`src/rtl/cpu_mem_arbiter_if.sv`:
```
// Shared memory bus between OAM DMA, execute and fetch requesters.
// The arbiter takes the slave view; requesters and memory take the master view.
interface cpu_mem_arbiter_if;
  logic        dma_req;
  logic [15:0] dma_addr;
  logic [7:0]  dma_wdata;
  logic        dma_rw_n;
  logic        dma_gnt;
  logic        dma_rvalid;
  logic        ex_req;
  logic [15:0] ex_addr;
  logic [7:0]  ex_wdata;
  logic        ex_rw_n;
  logic        ex_gnt;
  logic        ex_rvalid;
  logic        fe_req;
  logic [15:0] fe_addr;
  logic [7:0]  fe_wdata;
  logic        fe_rw_n;
  logic        fe_gnt;
  logic        fe_rvalid;
  logic [7:0]  rdata;
  logic        mem_en;
  logic [15:0] mem_addr;
  logic [7:0]  mem_wdata;
  logic        mem_rw_n;
  logic [7:0]  mem_rdata;
  logic        cpu_halt;

  modport slave (
    input  dma_req, dma_addr, dma_wdata, dma_rw_n,
    input  ex_req, ex_addr, ex_wdata, ex_rw_n,
    input  fe_req, fe_addr, fe_wdata, fe_rw_n,
    input  mem_rdata,
    output dma_gnt, dma_rvalid, ex_gnt, ex_rvalid,
    output fe_gnt, fe_rvalid, rdata, cpu_halt,
    output mem_en, mem_addr, mem_wdata, mem_rw_n
  );

  modport master (
    output dma_req, dma_addr, dma_wdata, dma_rw_n,
    output ex_req, ex_addr, ex_wdata, ex_rw_n,
    output fe_req, fe_addr, fe_wdata, fe_rw_n,
    output mem_rdata,
    input  dma_gnt, dma_rvalid, ex_gnt, ex_rvalid,
    input  fe_gnt, fe_rvalid, rdata, cpu_halt,
    input  mem_en, mem_addr, mem_wdata, mem_rw_n
  );
endinterface

```
`src/rtl/cpu_mem_arbiter.sv`:
```
// Single-port memory arbiter for the NES CPU: DMA > execute > fetch,
// registered grants, burst limiting, tagged read return and cpu_halt.
module cpu_mem_arbiter #(
  parameter int unsigned MAX_BURST = 4,
  parameter bit          DMA_LOCK  = 1'b1
) (
  input logic             clk,
  input logic             rst_n,
  cpu_mem_arbiter_if.slave bus
);

  typedef enum logic [1:0] {
    OWN_NONE,
    OWN_DMA,
    OWN_EX,
    OWN_FE
  } own_t;

  localparam logic [3:0] MB = 4'(MAX_BURST);

  own_t        own_q, own_d;
  own_t        pend_id;
  logic        pend_v;
  logic [3:0]  cnt_q, cnt_d, cnt_inc;
  logic [2:0]  req, own_oh, others, rv_q;
  logic        beat, limited;
  logic [15:0] sel_addr, addr_q;
  logic [7:0]  sel_wdata, wdata_q, rdata_q;
  logic        sel_rw_n, rw_n_q, en_q;

  function automatic own_t pick(input logic [2:0] r);
    if (r[0])      return OWN_DMA;
    else if (r[1]) return OWN_EX;
    else if (r[2]) return OWN_FE;
    else           return OWN_NONE;
  endfunction

  assign req     = {bus.fe_req, bus.ex_req, bus.dma_req};
  assign own_oh  = {own_q == OWN_FE, own_q == OWN_EX,
                    own_q == OWN_DMA};
  assign others  = req & ~own_oh;
  assign beat    = |(req & own_oh);
  assign cnt_inc = (cnt_q == 4'hf) ? 4'hf : cnt_q + 4'd1;
  assign limited = (own_q == OWN_EX) || (own_q == OWN_FE) ||
                   ((own_q == OWN_DMA) && !DMA_LOCK);

  always_comb begin
    sel_addr  = '0;
    sel_wdata = '0;
    sel_rw_n  = 1'b1;
    unique case (own_q)
      OWN_DMA: begin
        sel_addr  = bus.dma_addr;
        sel_wdata = bus.dma_wdata;
        sel_rw_n  = bus.dma_rw_n;
      end
      OWN_EX: begin
        sel_addr  = bus.ex_addr;
        sel_wdata = bus.ex_wdata;
        sel_rw_n  = bus.ex_rw_n;
      end
      OWN_FE: begin
        sel_addr  = bus.fe_addr;
        sel_wdata = bus.fe_wdata;
        sel_rw_n  = bus.fe_rw_n;
      end
      default: ;
    endcase
  end

  // DMA preempts fetch only; everything else waits for release or burst limit
  always_comb begin
    own_d = own_q;
    if (own_q == OWN_NONE)
      own_d = pick(req);
    else if (!beat)
      own_d = pick(others);
    else if ((own_q == OWN_FE) && req[0])
      own_d = OWN_DMA;
    else if (limited && (cnt_inc >= MB) && |others)
      own_d = pick(others);
  end

  always_comb begin
    cnt_d = cnt_q;
    if (own_d != own_q) cnt_d = '0;
    else if (beat)      cnt_d = cnt_inc;
  end

  always_ff @(posedge clk or negedge rst_n) begin
    if (!rst_n) begin
      own_q   <= OWN_NONE;
      cnt_q   <= '0;
      en_q    <= 1'b0;
      addr_q  <= '0;
      wdata_q <= '0;
      rw_n_q  <= 1'b1;
      pend_v  <= 1'b0;
      pend_id <= OWN_NONE;
      rv_q    <= '0;
      rdata_q <= '0;
    end else begin
      own_q   <= own_d;
      cnt_q   <= cnt_d;
      en_q    <= beat;
      if (beat) begin
        addr_q  <= sel_addr;
        wdata_q <= sel_wdata;
        rw_n_q  <= sel_rw_n;
      end
      pend_v  <= beat && sel_rw_n;
      pend_id <= own_q;
      rv_q    <= {pend_v && (pend_id == OWN_FE),
                  pend_v && (pend_id == OWN_EX),
                  pend_v && (pend_id == OWN_DMA)};
      if (pend_v) rdata_q <= bus.mem_rdata;
    end
  end

  assign bus.dma_gnt    = (own_q == OWN_DMA);
  assign bus.ex_gnt     = (own_q == OWN_EX);
  assign bus.fe_gnt     = (own_q == OWN_FE);
  assign bus.cpu_halt   = (own_q == OWN_DMA);
  assign bus.dma_rvalid = rv_q[0];
  assign bus.ex_rvalid  = rv_q[1];
  assign bus.fe_rvalid  = rv_q[2];
  assign bus.rdata      = rdata_q;
  assign bus.mem_en     = en_q;
  assign bus.mem_addr   = addr_q;
  assign bus.mem_wdata  = wdata_q;
  assign bus.mem_rw_n   = rw_n_q;

endmodule

```
`src/flat_wrapper.sv`:
```
// flat-port wrapper written by rule: the top's interface ports become plain ports
module cpu_mem_arbiter_flat 
#(
  parameter int unsigned MAX_BURST = 4,
  parameter bit          DMA_LOCK  = 1'b1
)
  (clk, rst_n, bus_dma_req, bus_dma_addr, bus_dma_wdata, bus_dma_rw_n, bus_ex_req, bus_ex_addr, bus_ex_wdata, bus_ex_rw_n, bus_fe_req, bus_fe_addr, bus_fe_wdata, bus_fe_rw_n, bus_mem_rdata, bus_dma_gnt, bus_dma_rvalid, bus_ex_gnt, bus_ex_rvalid, bus_fe_gnt, bus_fe_rvalid, bus_rdata, bus_cpu_halt, bus_mem_en, bus_mem_addr, bus_mem_wdata, bus_mem_rw_n);
  cpu_mem_arbiter_if bus_i ();
  input logic clk;
  input logic rst_n;
  input wire logic [$bits(bus_i.dma_req)-1:0] bus_dma_req;
  input wire logic [$bits(bus_i.dma_addr)-1:0] bus_dma_addr;
  input wire logic [$bits(bus_i.dma_wdata)-1:0] bus_dma_wdata;
  input wire logic [$bits(bus_i.dma_rw_n)-1:0] bus_dma_rw_n;
  input wire logic [$bits(bus_i.ex_req)-1:0] bus_ex_req;
  input wire logic [$bits(bus_i.ex_addr)-1:0] bus_ex_addr;
  input wire logic [$bits(bus_i.ex_wdata)-1:0] bus_ex_wdata;
  input wire logic [$bits(bus_i.ex_rw_n)-1:0] bus_ex_rw_n;
  input wire logic [$bits(bus_i.fe_req)-1:0] bus_fe_req;
  input wire logic [$bits(bus_i.fe_addr)-1:0] bus_fe_addr;
  input wire logic [$bits(bus_i.fe_wdata)-1:0] bus_fe_wdata;
  input wire logic [$bits(bus_i.fe_rw_n)-1:0] bus_fe_rw_n;
  input wire logic [$bits(bus_i.mem_rdata)-1:0] bus_mem_rdata;
  output wire logic [$bits(bus_i.dma_gnt)-1:0] bus_dma_gnt;
  output wire logic [$bits(bus_i.dma_rvalid)-1:0] bus_dma_rvalid;
  output wire logic [$bits(bus_i.ex_gnt)-1:0] bus_ex_gnt;
  output wire logic [$bits(bus_i.ex_rvalid)-1:0] bus_ex_rvalid;
  output wire logic [$bits(bus_i.fe_gnt)-1:0] bus_fe_gnt;
  output wire logic [$bits(bus_i.fe_rvalid)-1:0] bus_fe_rvalid;
  output wire logic [$bits(bus_i.rdata)-1:0] bus_rdata;
  output wire logic [$bits(bus_i.cpu_halt)-1:0] bus_cpu_halt;
  output wire logic [$bits(bus_i.mem_en)-1:0] bus_mem_en;
  output wire logic [$bits(bus_i.mem_addr)-1:0] bus_mem_addr;
  output wire logic [$bits(bus_i.mem_wdata)-1:0] bus_mem_wdata;
  output wire logic [$bits(bus_i.mem_rw_n)-1:0] bus_mem_rw_n;
  assign bus_i.dma_req = bus_dma_req;
  assign bus_i.dma_addr = bus_dma_addr;
  assign bus_i.dma_wdata = bus_dma_wdata;
  assign bus_i.dma_rw_n = bus_dma_rw_n;
  assign bus_i.ex_req = bus_ex_req;
  assign bus_i.ex_addr = bus_ex_addr;
  assign bus_i.ex_wdata = bus_ex_wdata;
  assign bus_i.ex_rw_n = bus_ex_rw_n;
  assign bus_i.fe_req = bus_fe_req;
  assign bus_i.fe_addr = bus_fe_addr;
  assign bus_i.fe_wdata = bus_fe_wdata;
  assign bus_i.fe_rw_n = bus_fe_rw_n;
  assign bus_i.mem_rdata = bus_mem_rdata;
  assign bus_dma_gnt = bus_i.dma_gnt;
  assign bus_dma_rvalid = bus_i.dma_rvalid;
  assign bus_ex_gnt = bus_i.ex_gnt;
  assign bus_ex_rvalid = bus_i.ex_rvalid;
  assign bus_fe_gnt = bus_i.fe_gnt;
  assign bus_fe_rvalid = bus_i.fe_rvalid;
  assign bus_rdata = bus_i.rdata;
  assign bus_cpu_halt = bus_i.cpu_halt;
  assign bus_mem_en = bus_i.mem_en;
  assign bus_mem_addr = bus_i.mem_addr;
  assign bus_mem_wdata = bus_i.mem_wdata;
  assign bus_mem_rw_n = bus_i.mem_rw_n;
  cpu_mem_arbiter #(.MAX_BURST(MAX_BURST), .DMA_LOCK(DMA_LOCK)) u_core (.clk(clk), .rst_n(rst_n), .bus(bus_i));
endmodule
```
`config.mk`:
```
export PLATFORM = ihp-sg13g2
export DESIGN_NAME = cpu_mem_arbiter_flat
export DESIGN_NICKNAME = d
export VERILOG_FILES = /design/src/rtl/cpu_mem_arbiter_if.sv /design/src/rtl/cpu_mem_arbiter.sv /design/src/flat_wrapper.sv
export SDC_FILE = /design/constraint.sdc
export NUM_CORES = 1
export LEC_CHECK = 0
export BUFFER_PORTS_ARGS = -buffer_cell sg13g2_buf_4
export CORE_ASPECT_RATIO = 1.4
export CORE_UTILIZATION = 47
export DETAILED_ROUTE_END_ITERATION = 10
export PLACE_DENSITY = 0.81
export SLEW_MARGIN = 20
export SYNTH_ARGS = -nofsm -noshare
export SYNTH_HDL_FRONTEND = slang
export SYNTH_SLANG_ARGS = --single-unit
```
`constraint.sdc`:
```
create_clock -name clk -period 1.2 [get_ports clk]
set_input_delay 0.18 -clock clk [delete_from_list [all_inputs] [get_ports clk]]
set_output_delay 0.18 -clock clk [all_outputs]
set_load 0.03 [all_outputs]
```
# --- Word level (Yosys, flattened, before mapping) ---
# Index checks and enable logic that the tools add are counted.
word_totals:
  in_bits: 88
  register_bits: 46
  word_cells: 51
  out_inout_bits: 41
classes:
  addsub: 1
  muxes: 16
  eq_ne: 8
  reduce_logical: 12
  bitwise: 3
  magnitude_cmp: 1
ops:
  columns: ["operator", "count"]
  rows:
  - ["$pmux 16 s3", 1]
  - ["$pmux 8 s3", 1]
  - ["$mux 2", 10]
  - ["$mux 4", 3]
  - ["$eq 2x2->1 const B", 4]
  - ["$logic_and 1x1->1", 7]
  - ["$and 3x3->3", 2]
  - ["$reduce_or 3->1", 2]
  - ["$add 4x1->4 const B", 1]
  - ["$eq 2x1->1 const B", 2]
  - ["$eq 4x4->1 const B", 1]
  - ["$ge 4x3->1 const B", 1]
  - ["$not 3->3", 1]
  - ["$pmux 1 s3", 1]
  - ["$logic_not 2->1", 1]
  - ["$ne 2x2->1", 1]
  - ["$reduce_bool 2->1", 1]
  - ["$logic_or 1x1->1", 1]

# --- Longest topological paths before layout ---
# Gate-level depths: netlist (run 1).
depth:
  ltp_word: 12
  ltp_mapped: 7

# --- Least setup slack after synthesis (run 1) ---
# Ideal clock, no wire load.
synth_path:
  path_kind: "reg-to-output"
  from: "reg u_core.own_q[1]"
  to: "out bus_dma_gnt"
  t_required_ns: 1.020
  stages_incl_launch_ff: 5
  path_buffers: 3
  path_slack_ns: 0.142
  arrival_ns: 0.878
  path_cell_list: "dfrbpq_1 -> buf_4 -> buf_2 -> nor2_1 -> buf_1"
synth_via:
  elab_chain_cells: 1
synth_lines:
  columns: ["item", "line_no", "source"]
  rows:
  - ["start: declaration", "cpu_mem_arbiter.sv:21", "own_t own_q, own_d;"]
  - ["start signal: assignment", "cpu_mem_arbiter.sv:103", "own_q <= own_d;"]
  - ["$eq 2x1->1", null, null]
  - ["end: declaration", "flat_wrapper.sv:24", "output wire logic [$bits(bus_i.dma_gnt)-1:0] bus_dma_gnt;"]
# Every way passes these cells.

# --- Worst setup path after layout (run 1) ---
layout_path:
  from: "reg u_core.own_q[1]"
  to: "out bus_ex_gnt"
layout_via:
  elab_chain_cells: 1
layout_lines:
  columns: ["item", "line_no", "source"]
  rows:
  - ["$eq 2x2->1", "cpu_mem_arbiter.sv:121", "assign bus.ex_gnt = (own_q == OWN_EX);"]
  - ["end: declaration", "flat_wrapper.sv:26", "output wire logic [$bits(bus_i.ex_gnt)-1:0] bus_ex_gnt;"]
# Every way passes these cells.

==> metrics.txt, run 1 <==
# TYPE chip_impl_metric gauge
chip_impl_info{name="outcome",value="complete, no violations"} 1
chip_impl_info{name="critPathMostFrequentCell",value="sg13g2_buf_2"} 1
chip_impl_metric{name="drtIter0Drc",unit=""} 120
chip_impl_metric{name="wire_length_of_the_first_global_routing_pass",unit="µm"} 16100
chip_impl_metric{name="postLayoutCoreUtil",unit="%"} 73.4
chip_impl_metric{name="via_per_inst",unit=""} 5.59
chip_impl_metric{name="ctsHoldBuffers",unit=""} 0
chip_impl_metric{name="finalWeightedCongestion",unit=""} 0.582
chip_impl_metric{name="num_io_pins",unit=""} 129
chip_impl_metric{name="timing.final.crit_period",unit="ns"} 1.12
chip_impl_info{name="synth_top_cells_by_area",value="sg13g2_dfrbpq_1, sg13g2_mux2_1, sg13g2_a22oi_1, sg13g2_o21ai_1, sg13g2_nand2_1"} 1
chip_impl_metric{name="syn-cell-area",unit="µm²"} 4170
chip_impl_metric{name="routedWlPerCell",unit="µm"} 28.0
chip_impl_metric{name="grt_overflow_total",unit=""} 0
chip_impl_metric{name="post_synth.cell_area_avg",unit="µm²"} 18.8
chip_impl_metric{name="numPortBuffers",unit=""} 128
chip_impl_info{name="synthDominantAreaCellType",value="sg13g2_dfrbpq_1"} 1
chip_impl_info{name="synth_top_cells_by_count",value="sg13g2_dfrbpq_1, sg13g2_mux2_1, sg13g2_nand2_1"} 1
chip_impl_metric{name="worst_ir_drop_vdd",unit="µV"} 9800
chip_impl_metric{name="yosysSeqAreaShare",unit="%"} 54.0
chip_impl_metric{name="pwr_density_cell",unit="nW/µm²"} 736
chip_impl_metric{name="final.hold.worst_slack",unit="ns"} 0.130
chip_impl_info{name="cts.root.buffer_cell",value="sg13g2_buf_4"} 1
chip_impl_info{name="grt_setup_unrepaired",value="false"} 1
chip_impl_metric{name="synth.distinct_cells",unit=""} 23
chip_impl_metric{name="fmaxAchievable",unit="MHz"} 893
chip_impl_metric{name="htreeDepth",unit=""} 3
chip_impl_metric{name="first_global_vias",unit=""} 2278
chip_impl_metric{name="maxSlewHeadroom",unit="%"} 91.0
chip_impl_metric{name="cp.required",unit="ns"} 1.02
chip_impl_metric{name="num-nets-final",unit=""} 468
chip_impl_metric{name="floorplan.rows",unit=""} 29
chip_impl_info{name="nature_of_the_critical_path_endpoint",value="primary output"} 1
chip_impl_metric{name="totalPowerFinal",unit="mW"} 4.69
chip_impl_metric{name="groute.usage.overall",unit="%"} 8.85
chip_impl_metric{name="core-area",unit="µm²"} 8680
chip_impl_metric{name="nFillCells",unit=""} 406
chip_impl_metric{name="effective_utilization_at_floorplan",unit="%"} 48.1
chip_impl_info{name="hold_class",value="in -> reg"} 1
chip_impl_metric{name="drcViolationCount",unit=""} 0
chip_impl_metric{name="power_leakage",unit="nW"} 200
chip_impl_metric{name="worst_clock_skew",unit="ns"} 0.00522
chip_impl_metric{name="cts.clk_slew.worst_paths",unit="ns"} 0.04
chip_impl_metric{name="num_vias",unit=""} 2126
chip_impl_metric{name="worst_skew_pair.late_latency",unit="ns"} 0.23
chip_impl_metric{name="flow.area_growth_from_synthesis",unit="%"} 52.7
chip_impl_metric{name="drive_above_1_share",unit="%"} 40.5
chip_impl_info{name="leading_cell_type_by_number_of_instances_after_synthesis",value="sg13g2_dfrbpq_1"} 1
chip_impl_metric{name="drv.max_cap_violation_count",unit=""} 0
chip_impl_metric{name="die_h",unit="µm"} 146
chip_impl_metric{name="fin_setup_tns",unit="ns"} 0
chip_impl_metric{name="n_antenna_cell",unit=""} 0
chip_impl_metric{name="postSynthCellCount",unit=""} 222
chip_impl_metric{name="critical-path-max-stage-delay",unit="ns"} 0.21
chip_impl_metric{name="critPathMaxFanout",unit=""} 8
chip_impl_metric{name="critical_path.n_buffers_inverters",unit=""} 3
chip_impl_metric{name="synth_top_area_share",unit="%"} 54.0
chip_impl_info{name="worst-setup-path-type",value="reg -> out"} 1
chip_impl_info{name="path_delay_family",value="buffers and inverters"} 1
chip_impl_metric{name="design.die.area",unit="µm²"} 16800
chip_impl_metric{name="wirelength",unit="µm"} 10600
chip_impl_metric{name="synth.ff_latch_count",unit=""} 46
chip_impl_metric{name="synth.net_count",unit=""} 310
chip_impl_metric{name="report.final.setup_viol",unit=""} 0
chip_impl_info{name="postSynth.topFlopCell",value="sg13g2_dfrbpq_1"} 1
chip_impl_metric{name="drv_fanout",unit=""} 0
chip_impl_metric{name="hold_viol",unit=""} 0
chip_impl_metric{name="timing_max_transition_violations_final",unit=""} 0
chip_impl_metric{name="drt_pre_antenna_iters",unit=""} 4
chip_impl_info{name="critical_path.startpoint_type",value="register"} 1
chip_impl_metric{name="die_w",unit="µm"} 115
chip_impl_metric{name="clock_sink_count",unit=""} 46
chip_impl_info{name="cp_slowest_cell",value="sg13g2_dfrbpq_2"} 1
chip_impl_metric{name="max-clock-path-buffers",unit=""} 2
chip_impl_metric{name="grt_max_degree",unit=""} 9
chip_impl_metric{name="transition_at_the_pin_with_the_smallest_max_transition_slack",unit="ns"} 0.224
chip_impl_metric{name="dpl.hpwl",unit="µm"} 9010
chip_impl_metric{name="timing.critical_path.arrival",unit="ns"} 0.94
chip_impl_info{name="cts_tree",value="built"} 1
chip_impl_metric{name="tap_cells",unit=""} 0
chip_impl_metric{name="antenna_found_initial",unit=""} 0
chip_impl_metric{name="yosys_warnings",unit=""} 1
chip_impl_metric{name="detailed_place.area",unit="µm²"} 6190
chip_impl_info{name="crit_chain",value="nor2b_2 -> buf_2 -> buf_2 -> buf_4"} 1
chip_impl_metric{name="cts_made_buffers",unit=""} 9
chip_impl_metric{name="final_area",unit="µm²"} 6370
chip_impl_metric{name="ant_nets",unit=""} 0
chip_impl_metric{name="post-route-period-util",unit="%"} 93.3
-- logic make-up (layout without fill, tap and decap cells) --
| family | count (synthesis) | after routing | synth area share, % |
|---|---|---|---|
| compound gates | 61 | 61 | 14.7 |
| simple gates | 58 | 58 | 12.0 |
| flops | 46 | 46 | 54.0 |
| mux | 33 | 33 | 14.4 |
| buf+inv | 24 | 182 | 4.91 |
-- area by class of cell --
| class | instances | area (µm²) | area share (%) |
|---|---|---|---|
| sequential | 46 | 2260 | 35.4 |
| timing repair buffer | 164 | 2200 | 34.5 |
| multi-input combinational | 152 | 1730 | 27.1 |
| clock buffer | 9 | 131 | 2.05 |
| inverter | 7 | 43.5 | 0.684 |
| clock inverter | 2 | 10.9 | 0.171 |
-- power by group --
part / internal [mW] / switching, mW / total, mW
Sequential: 2.53 / 0.133 / 2.66
Combinational: 0.714 / 0.718 / 1.43
Clock: 0.280 / 0.317 / 0.598
Total: 3.52 / 1.17 / 4.69
-- repair_timing --
action                                  CTS  global route
setup buffers                             2             0
endpoints found under the setup margin    1            18
resized for setup                         2             4
-- metal layers --
metal	wire (µm)	track usage, %	up-vias
Metal5	0	0	-
Metal2	6510	24.9	949
Metal1	-	-	1153
Metal4	130	0	0
Metal3	3990	11.8	24
-- final timing paths --
kind | cells after the start | from | slack (ns) | end
worst max-delay path | 4 | u_core.own_q[1]$_DFF_PN0_ | 0.08 | bus_ex_gnt
worst min-delay path | 2 | bus_dma_req | 0.13 | u_core.own_q[1]$_DFF_PN0_
worst max register to register | 6 | u_core.own_q[1]$_DFF_PN0_ | 0.09 | u_core.bus.mem_addr[5]$_DFFE_PN0P_
worst min register to register | 1 | u_core.pend_id[0]$_DFF_PN0_ | 0.27 | u_core.rv_q[1]$_DFF_PN0_
max in group asynchronous | 3 | rst_n | 0.65 | u_core.bus.mem_wdata[1]$_DFFE_PN0P_
min in group asynchronous | 1 | rst_n | 0.15 | u_core.pend_id[1]$_DFF_PN0_
-- cell usage in the layout (no fill, tap or decap), types with 6 or more instances in the layout --
master           netlist  layout
sg13g2_nor2_1          8       8
sg13g2_buf_4           4     137
sg13g2_a22oi_1        25      25
sg13g2_inv_1           6       8
sg13g2_a21oi_1         6       6
sg13g2_buf_1           8      24
sg13g2_buf_2           5       8
sg13g2_mux2_1         33      33
sg13g2_dfrbpq_1       46      44
sg13g2_o21ai_1        27      27
sg13g2_nand2_1        28      28
-- worst reg2reg max path: cells and delay by family (launching register included) --
kind | cells | stage delay, ns
buf+inv | 3 | 0.39
compound gates | 2 | 0.25
flops | 1 | 0.21
simple gates | 1 | 0.13
-- sequential cells by signal (all words and copies together), names as in the netlist --
register              count
u_core.bus.mem_addr      16
u_core.bus.mem_en         1
u_core.bus.mem_rw_n       1
u_core.bus.mem_wdata      8
u_core.bus.rdata          8
u_core.cnt_q              4
u_core.own_q              2
u_core.pend_id            2
u_core.pend_v             1
u_core.rv_q               3
-- metrics by stage --
step | setup WS (ns) | cells
6_report | 0.0808 | 380
5_1_grt | 0.00580 | 380
4_1_cts | 0.0368 | 380
3_5_place_dp | 0.0697 | 367
3_3_place_gp | 0.133 | 367
2_1_floorplan | 0.142 | 222
Note: power is estimated with default switching activity, not from simulation.
==> run 2: changes to the inputs <==
--- a/config.mk
+++ b/config.mk
@@ -5,11 +5,13 @@
 export SDC_FILE = /design/constraint.sdc
 export NUM_CORES = 1
 export LEC_CHECK = 0
+export ABC_AREA = 1
 export BUFFER_PORTS_ARGS = -buffer_cell sg13g2_buf_4
 export CORE_ASPECT_RATIO = 1.4
 export CORE_UTILIZATION = 47
+export CTS_CLUSTER_DIAMETER = 200
 export DETAILED_ROUTE_END_ITERATION = 10
-export PLACE_DENSITY = 0.81
+export PLACE_DENSITY = 0.82
 export SLEW_MARGIN = 20
 export SYNTH_ARGS = -nofsm -noshare
 export SYNTH_HDL_FRONTEND = slang
==> run 2 against run 1 <==
Against the previous run:
- maximum frequency down 3.1%
- cell count grew 2.6%
- via count is 4.0% higher
- register-to-register slack lost 0.02 ns
- core utilization up 2.5 points
- sequential power up 27%
- critical path depth up 1
- clock skew is 0.0016 ns lower
- worst setup slack got worse by 0.036 ns
- die area down 2.3%
- hold slack improved by 0.0070 ns
- sequential cell count unchanged
==> metrics.txt, run 2 <==
# TYPE chip_impl_metric gauge
chip_impl_info{name="outcome",value="complete, no violations"} 1
chip_impl_metric{name="critPathMaxFanout",unit=""} 8
chip_impl_metric{name="worst_skew_pair.late_latency",unit="ns"} 0.23
chip_impl_metric{name="num-nets-final",unit=""} 478
chip_impl_info{name="postSynth.topFlopCell",value="sg13g2_dfrbpq_1"} 1
chip_impl_metric{name="report.final.setup_viol",unit=""} 0
chip_impl_metric{name="postSynthCellCount",unit=""} 231
chip_impl_metric{name="routedWlPerCell",unit="µm"} 27.8
chip_impl_info{name="synth_top_cells_by_area",value="sg13g2_dfrbpq_1, sg13g2_a221oi_1, sg13g2_a21oi_1, sg13g2_nor2_1, sg13g2_nor2b_1"} 1
chip_impl_metric{name="power.net_switching",unit="mW"} 2.55
chip_impl_metric{name="max-clock-path-buffers",unit=""} 2
chip_impl_metric{name="synth.distinct_cells",unit=""} 23
chip_impl_metric{name="place_inst",unit=""} 373
chip_impl_metric{name="hold_viol",unit=""} 0
chip_impl_info{name="critical_path.startpoint_type",value="register"} 1
chip_impl_info{name="hold_class",value="in -> async"} 1
chip_impl_metric{name="effective_utilization_at_floorplan",unit="%"} 49.1
chip_impl_metric{name="post-route-period-util",unit="%"} 96.3
chip_impl_metric{name="combPwrFrac",unit="%"} 46.7
chip_impl_info{name="worst-setup-path-type",value="reg -> out"} 1
chip_impl_info{name="cp_slowest_cell",value="sg13g2_dfrbpq_2"} 1
chip_impl_metric{name="dpl.hpwl",unit="µm"} 9240
chip_impl_metric{name="groute.usage.overall",unit="%"} 9.25
chip_impl_metric{name="num_io_pins",unit=""} 129
chip_impl_metric{name="timing.critical_path.arrival",unit="ns"} 0.98
chip_impl_info{name="grt_setup_unrepaired",value="true"} 1
chip_impl_metric{name="core-area",unit="µm²"} 8230
chip_impl_metric{name="die_h",unit="µm"} 145
chip_impl_metric{name="swShare",unit="%"} 34.1
chip_impl_metric{name="dp_slack",unit="ns"} 0.0246
chip_impl_metric{name="final_cells",unit=""} 390
chip_impl_metric{name="finalWeightedCongestion",unit=""} 0.567
chip_impl_metric{name="grt_overflow_total",unit=""} 0
chip_impl_metric{name="drv_fanout",unit=""} 0
chip_impl_metric{name="power_frac_clock",unit="%"} 8.1
chip_impl_metric{name="wire_length_of_the_first_global_routing_pass",unit="µm"} 16100
chip_impl_metric{name="clock_sink_count",unit=""} 46
chip_impl_metric{name="first_global_vias",unit=""} 2224
chip_impl_info{name="critPathMostFrequentCell",value="sg13g2_buf_4"} 1
chip_impl_metric{name="yosys_warnings",unit=""} 1
chip_impl_metric{name="synth.ff_latch_count",unit=""} 46
chip_impl_metric{name="grt_max_degree",unit=""} 9
chip_impl_metric{name="worst_ir_drop_vdd",unit="µV"} 9150
chip_impl_metric{name="cts.clk_slew.worst_paths",unit="ns"} 0.04
chip_impl_info{name="crit_chain",value="inv_2 -> nor2_2 -> buf_8 -> buf_4 -> buf_4"} 1
chip_impl_metric{name="synth.net_count",unit=""} 319
chip_impl_metric{name="transition_at_the_pin_with_the_smallest_max_transition_slack",unit="ns"} 0.221
chip_impl_metric{name="critical-path-max-stage-delay",unit="ns"} 0.23
chip_impl_metric{name="largest_register_ff_count",unit=""} 16
chip_impl_metric{name="internal-power",unit="mW"} 4.91
chip_impl_metric{name="timing.final.crit_period",unit="ns"} 1.16
chip_impl_metric{name="htreeDepth",unit=""} 3
chip_impl_metric{name="tap_cells",unit=""} 0
chip_impl_metric{name="flow.area_growth_from_synthesis",unit="%"} 54.7
chip_impl_metric{name="via_per_inst",unit=""} 5.67
chip_impl_metric{name="syn-cell-area",unit="µm²"} 4040
chip_impl_metric{name="critical_path.n_buffers_inverters",unit=""} 4
chip_impl_info{name="path_delay_family",value="buffers and inverters"} 1
chip_impl_metric{name="die_w",unit="µm"} 113
chip_impl_metric{name="drcViolationCount",unit=""} 0
chip_impl_info{name="final_common_cell",value="sg13g2_buf_4"} 1
chip_impl_metric{name="design.die.area",unit="µm²"} 16400
chip_impl_metric{name="ant_nets",unit=""} 0
chip_impl_info{name="cts_tree",value="built"} 1
chip_impl_metric{name="final_area",unit="µm²"} 6250
chip_impl_metric{name="num_vias",unit=""} 2211
chip_impl_info{name="final_cell_mix",value="sg13g2_buf_4, sg13g2_dfrbpq_1, sg13g2_nor2_1"} 1
chip_impl_metric{name="cp.required",unit="ns"} 1.02
chip_impl_metric{name="timing_max_transition_violations_final",unit=""} 0
chip_impl_metric{name="cts_made_buffers",unit=""} 9
chip_impl_metric{name="drive_above_1_share",unit="%"} 41.5
chip_impl_metric{name="antenna_found_initial",unit=""} 0
chip_impl_metric{name="drt_pre_antenna_iters",unit=""} 4
chip_impl_metric{name="drv.max_cap_violation_count",unit=""} 0
chip_impl_info{name="leading_cell_type_by_number_of_instances_after_synthesis",value="sg13g2_dfrbpq_1"} 1
chip_impl_info{name="synth_top_cells_by_count",value="sg13g2_dfrbpq_1, sg13g2_a21oi_1, sg13g2_nor2_1"} 1
chip_impl_metric{name="yosysSeqAreaShare",unit="%"} 55.8
chip_impl_metric{name="wirelength",unit="µm"} 10900
chip_impl_metric{name="maxSlewHeadroom",unit="%"} 91.2
chip_impl_metric{name="pwr_density_cell",unit="nW/µm²"} 1190
chip_impl_metric{name="drtIter0Drc",unit=""} 134
chip_impl_metric{name="synth_top_area_share",unit="%"} 55.8
chip_impl_metric{name="ctsHoldBuffers",unit=""} 0
chip_impl_metric{name="numPortBuffers",unit=""} 128
chip_impl_info{name="synthDominantAreaCellType",value="sg13g2_dfrbpq_1"} 1
chip_impl_info{name="nature_of_the_critical_path_endpoint",value="primary output"} 1
chip_impl_metric{name="fmaxAchievable",unit="MHz"} 866
chip_impl_metric{name="worst_clock_skew",unit="ns"} 0.00366
chip_impl_metric{name="detailed_place.area",unit="µm²"} 6000
chip_impl_metric{name="power_leakage",unit="nW"} 179
chip_impl_metric{name="post_synth.cell_area_avg",unit="µm²"} 17.5
chip_impl_info{name="cts.root.buffer_cell",value="sg13g2_buf_4"} 1
chip_impl_metric{name="final.setup.worst_slack",unit="ns"} 0.0449
chip_impl_metric{name="totalPowerFinal",unit="mW"} 7.46
chip_impl_metric{name="seqPwrFrac",unit="%"} 45.2
chip_impl_metric{name="n_antenna_cell",unit=""} 0
chip_impl_metric{name="floorplan.rows",unit=""} 28
run 2: through the flow:
stage | TNS [ns] | util [%] | hold WS (ns)
2_1_floorplan | 0 | - | 0.235
3_3_place_gp | 0 | 72.9 | 0.240
3_5_place_dp | 0 | 72.9 | 0.243
4_1_cts | 0 | 74.8 | 0.132
5_1_grt | -0.0666 | 75.9 | 0.116
6_report | 0 | 75.9 | 0.137
run 2: cell families after synthesis:
| kind of cell | synth area share [%] |
|---|---|
| buffers and inverters | 5.08 |
| AO/OA/AOI/OAI | 17.5 |
| AND/OR/NAND/NOR | 17.3 |
| multiplexers | 3.59 |
| flip-flops | 55.8 |
| XOR/XNOR | 0.719 |
run 2: layout make-up:
type / instances / area [µm²]
flip-flops and latches: 46 / 2260
clock inverters: 2 / 10.9
inverters: 14 / 81.6
clock buffers: 9 / 131
repair buffers: 162 / 2170
multi-input cells: 157 / 1600
fillers: 369 / 1980
run 2: worst paths after layout:
kind	startpoint	to	slack (ns)	cells after the start
max in group asynchronous	rst_n	u_core.bus.mem_addr[2]$_DFFE_PN0P_	0.70	3
max reg2reg	u_core.own_q[0]$_DFF_PN0_	u_core.cnt_q[2]$_DFFE_PN0P_	0.07	8
max	u_core.own_q[0]$_DFF_PN0_	bus_dma_gnt	0.04	5
min	rst_n	u_core.pend_v$_DFF_PN0_	0.14	1
min reg2reg	u_core.pend_id[1]$_DFF_PN0_	u_core.rv_q[0]$_DFF_PN0_	0.25	1
min in group clk	bus_mem_rdata[7]	u_core.bus.rdata[7]$_DFFE_PN0P_	0.14	2
run 2: power groups by stage:
stage	Combinational [mW]	Clock (mW)	Sequential (mW)
global route	3.77	0.684	3.43
detailed placement	3.32	0	3.39
floorplan	1.41	0	3.83
global placement	3.25	0	3.35
finish	3.49	0.606	3.37
CTS	3.35	0.618	3.37
run 2: what timing repair did:
item,in CTS,in global routing
setup endpoints to repair,2,29
setup buffers,0,6
pin swaps,0,2
gates cloned,0,0
gates resized for setup,4,13
run 2: metal layers:
metal | routed length, µm | track usage [%] | share of wire, %
Metal2 | 6670 | 26.9 | 61
Metal3 | 3900 | 11.6 | 36
Metal4 | 285 | 0 | 2.6
Metal5 | 4 | 0 | 0.037
==> run 3: changes to the inputs <==
--- a/config.mk
+++ b/config.mk
@@ -7,7 +7,8 @@
 export LEC_CHECK = 0
 export ABC_AREA = 1
 export BUFFER_PORTS_ARGS = -buffer_cell sg13g2_buf_4
-export CORE_ASPECT_RATIO = 1.4
+export CAP_MARGIN = 20
+export CORE_ASPECT_RATIO = 1.2
 export CORE_UTILIZATION = 47
 export CTS_CLUSTER_DIAMETER = 200
 export DETAILED_ROUTE_END_ITERATION = 10
==> run 3 against run 2 <==
Against the previous run:
- clock power decreased by 2%
- register-to-register slack improved by 0.03 ns
- count of clock-buffer cells in the layout unchanged
- core utilization about the same
- routed wire length decreased by 1.1%
- clock skew increased by 0.00099 ns
- via count unchanged
- die area decreased by 0.39%
- largest cell class unchanged
==> metrics.txt, run 3 (synthesis results as in run 2) <==
# TYPE chip_impl_metric gauge
chip_impl_info{name="outcome",value="complete, no violations"} 1
chip_impl_metric{name="cp.required",unit="ns"} 1.02
chip_impl_metric{name="worst_r2r_path_depth",unit=""} 6
chip_impl_metric{name="dpl.hpwl",unit="µm"} 9230
chip_impl_metric{name="fin_setup_tns",unit="ns"} 0
chip_impl_metric{name="num_io_pins",unit=""} 129
chip_impl_metric{name="final.hold.worst_slack",unit="ns"} 0.141
chip_impl_metric{name="timing_max_transition_violations_final",unit=""} 0
chip_impl_metric{name="totalPowerFinal",unit="mW"} 7.44
chip_impl_metric{name="report.final.setup_viol",unit=""} 0
chip_impl_info{name="hold_class",value="in -> async"} 1
chip_impl_metric{name="postLayoutCoreUtil",unit="%"} 75.9
chip_impl_metric{name="drcViolationCount",unit=""} 0
chip_impl_info{name="rr_startpoint",value="u_core.own_q[0]$_DFF_PN0_"} 1
chip_impl_metric{name="grt_overflow_total",unit=""} 0
chip_impl_metric{name="largest_register_ff_count",unit=""} 16
chip_impl_metric{name="hold_viol",unit=""} 0
chip_impl_metric{name="wire_length_of_the_first_global_routing_pass",unit="µm"} 15800
chip_impl_metric{name="core-area",unit="µm²"} 8260
chip_impl_metric{name="die_h",unit="µm"} 137
chip_impl_metric{name="design.die.area",unit="µm²"} 16300
chip_impl_info{name="cts.root.buffer_cell",value="sg13g2_buf_4"} 1
chip_impl_metric{name="power_leakage",unit="nW"} 178
chip_impl_metric{name="critPathMaxFanout",unit=""} 8
chip_impl_metric{name="max-clock-path-buffers",unit=""} 2
chip_impl_info{name="nature_of_the_critical_path_endpoint",value="primary output"} 1
chip_impl_metric{name="drt_pre_antenna_iters",unit=""} 4
chip_impl_metric{name="post-route-period-util",unit="%"} 94.2
chip_impl_info{name="critical_path.startpoint_type",value="register"} 1
chip_impl_metric{name="maxSlewHeadroom",unit="%"} 90.4
chip_impl_info{name="regToRegEndpoint",value="u_core.bus.mem_wdata[1]$_DFFE_PN0P_"} 1
chip_impl_metric{name="routedWlPerCell",unit="µm"} 27.3
chip_impl_metric{name="cts_made_buffers",unit=""} 9
chip_impl_metric{name="numPortBuffers",unit=""} 128
chip_impl_metric{name="first_global_vias",unit=""} 2229
chip_impl_info{name="startpoint",value="u_core.own_q[0]$_DFF_PN0_"} 1
chip_impl_metric{name="antenna_found_initial",unit=""} 0
chip_impl_metric{name="ant_nets",unit=""} 0
chip_impl_metric{name="worst_ir_drop_vdd",unit="µV"} 12000
chip_impl_metric{name="drive_above_1_share",unit="%"} 41.4
chip_impl_info{name="worstSetupEndpoint",value="bus_cpu_halt"} 1
chip_impl_metric{name="detailed_place.area",unit="µm²"} 6050
chip_impl_metric{name="tap_cells",unit=""} 0
chip_impl_metric{name="floorplan.rows",unit=""} 26
chip_impl_metric{name="timing.final.crit_period",unit="ns"} 1.13
chip_impl_metric{name="die_w",unit="µm"} 120
chip_impl_metric{name="clock_sink_count",unit=""} 46
chip_impl_info{name="worst-setup-path-type",value="reg -> out"} 1
chip_impl_metric{name="final_area",unit="µm²"} 6270
chip_impl_metric{name="groute.usage.overall",unit="%"} 9.20
chip_impl_metric{name="via_per_inst",unit=""} 5.61
chip_impl_metric{name="fmaxAchievable",unit="MHz"} 884
chip_impl_metric{name="reg_to_reg_slack_setup",unit="ns"} 0.10
chip_impl_metric{name="wirelength",unit="µm"} 10700
chip_impl_metric{name="drtIter0Drc",unit=""} 158
chip_impl_metric{name="drv.max_cap_violation_count",unit=""} 0
chip_impl_metric{name="effective_utilization_at_floorplan",unit="%"} 48.9
chip_impl_metric{name="num-nets-final",unit=""} 482
chip_impl_metric{name="drv_fanout",unit=""} 0
chip_impl_metric{name="flow.area_growth_from_synthesis",unit="%"} 55.2
chip_impl_metric{name="transition_at_the_pin_with_the_smallest_max_transition_slack",unit="ns"} 0.241
chip_impl_info{name="final_common_cell",value="sg13g2_buf_4"} 1
chip_impl_metric{name="htreeDepth",unit=""} 3
chip_impl_metric{name="worst_skew_pair.late_latency",unit="ns"} 0.23
chip_impl_metric{name="finalWeightedCongestion",unit=""} 0.596
chip_impl_info{name="final_cell_mix",value="sg13g2_buf_4, sg13g2_dfrbpq_1, sg13g2_nor2_1"} 1
chip_impl_metric{name="num_vias",unit=""} 2211
chip_impl_metric{name="timing.critical_path.arrival",unit="ns"} 0.95
chip_impl_metric{name="n_antenna_cell",unit=""} 0
chip_impl_metric{name="pwr_density_cell",unit="nW/µm²"} 1190
chip_impl_info{name="cts_tree",value="built"} 1
chip_impl_metric{name="worst_clock_skew",unit="ns"} 0.00465
chip_impl_metric{name="grt_max_degree",unit=""} 9
chip_impl_metric{name="cts.clk_slew.worst_paths",unit="ns"} 0.05
## run 3: cell count changes in the layout (fill, tap and decap cells not counted), sizes merged
cell,before,now
buf,171,175
## run 3: layout make-up
cell class / count / area, µm²
repair buffers: 166 / 2190
multi-input cells: 157 / 1600
flip-flops and latches: 46 / 2260
clock inverters: 2 / 10.9
fillers: 371 / 1990
inverters: 14 / 81.6
clock buffers: 9 / 131
## run 3: repair_timing
item | in CTS | in global routing
gates resized for setup | 6 | 8
pin swaps | 0 | 1
hold endpoints to repair | 0 | 0
setup buffers | 0 | 4
setup endpoints to repair | 2 | 12
hold buffers | 0 | 0
## run 3: metal layers
| metal | track usage (%) | up-vias | wire length, µm |
|---|---|---|---|
| Metal3 | 11.8 | 52 | 4060 |
| Metal5 | 0 | - | 0 |
| Metal4 | 0 | 0 | 322 |
| Metal2 | 26.9 | 982 | 6360 |
| Metal1 | - | 1177 | - |
## run 3: where the power goes
group          total (mW)  internal (mW)  switching [mW]
Sequential           3.35           3.09           0.269
Combinational        3.48           1.55            1.93
Clock               0.596          0.280           0.316
Total                7.44           4.92            2.52
## run 3: critical path, cell delays in order (launching register included)
cell             delay, ns
sg13g2_dfrbpq_2       0.22
sg13g2_inv_2          0.05
sg13g2_nor2_2         0.10
sg13g2_buf_8          0.11
sg13g2_buf_2          0.11
sg13g2_buf_4          0.13
## run 3: metrics by stage
step | worst slack (ns) | cells
final | 0.0692 | 394
after global routing | -0.00159 | 394
after CTS | 0.0127 | 390
after detailed placement | 0.0308 | 379
after global placement | 0.0820 | 379
after floorplan | 0.145 | 231
## run 3: worst min path at each step
stage	slack, ns	cells after the start	endpoint
final	0.14	1	u_core.bus.mem_addr[10]$_DFFE_PN0P_
after global routing	0.11	1	u_core.bus.mem_addr[15]$_DFFE_PN0P_
after CTS	0.13	1	u_core.bus.mem_addr[10]$_DFFE_PN0P_
after detailed placement	0.24	1	u_core.rv_q[1]$_DFF_PN0_
after global placement	0.24	1	u_core.rv_q[0]$_DFF_PN0_
after floorplan	0.24	1	u_core.rv_q[1]$_DFF_PN0_
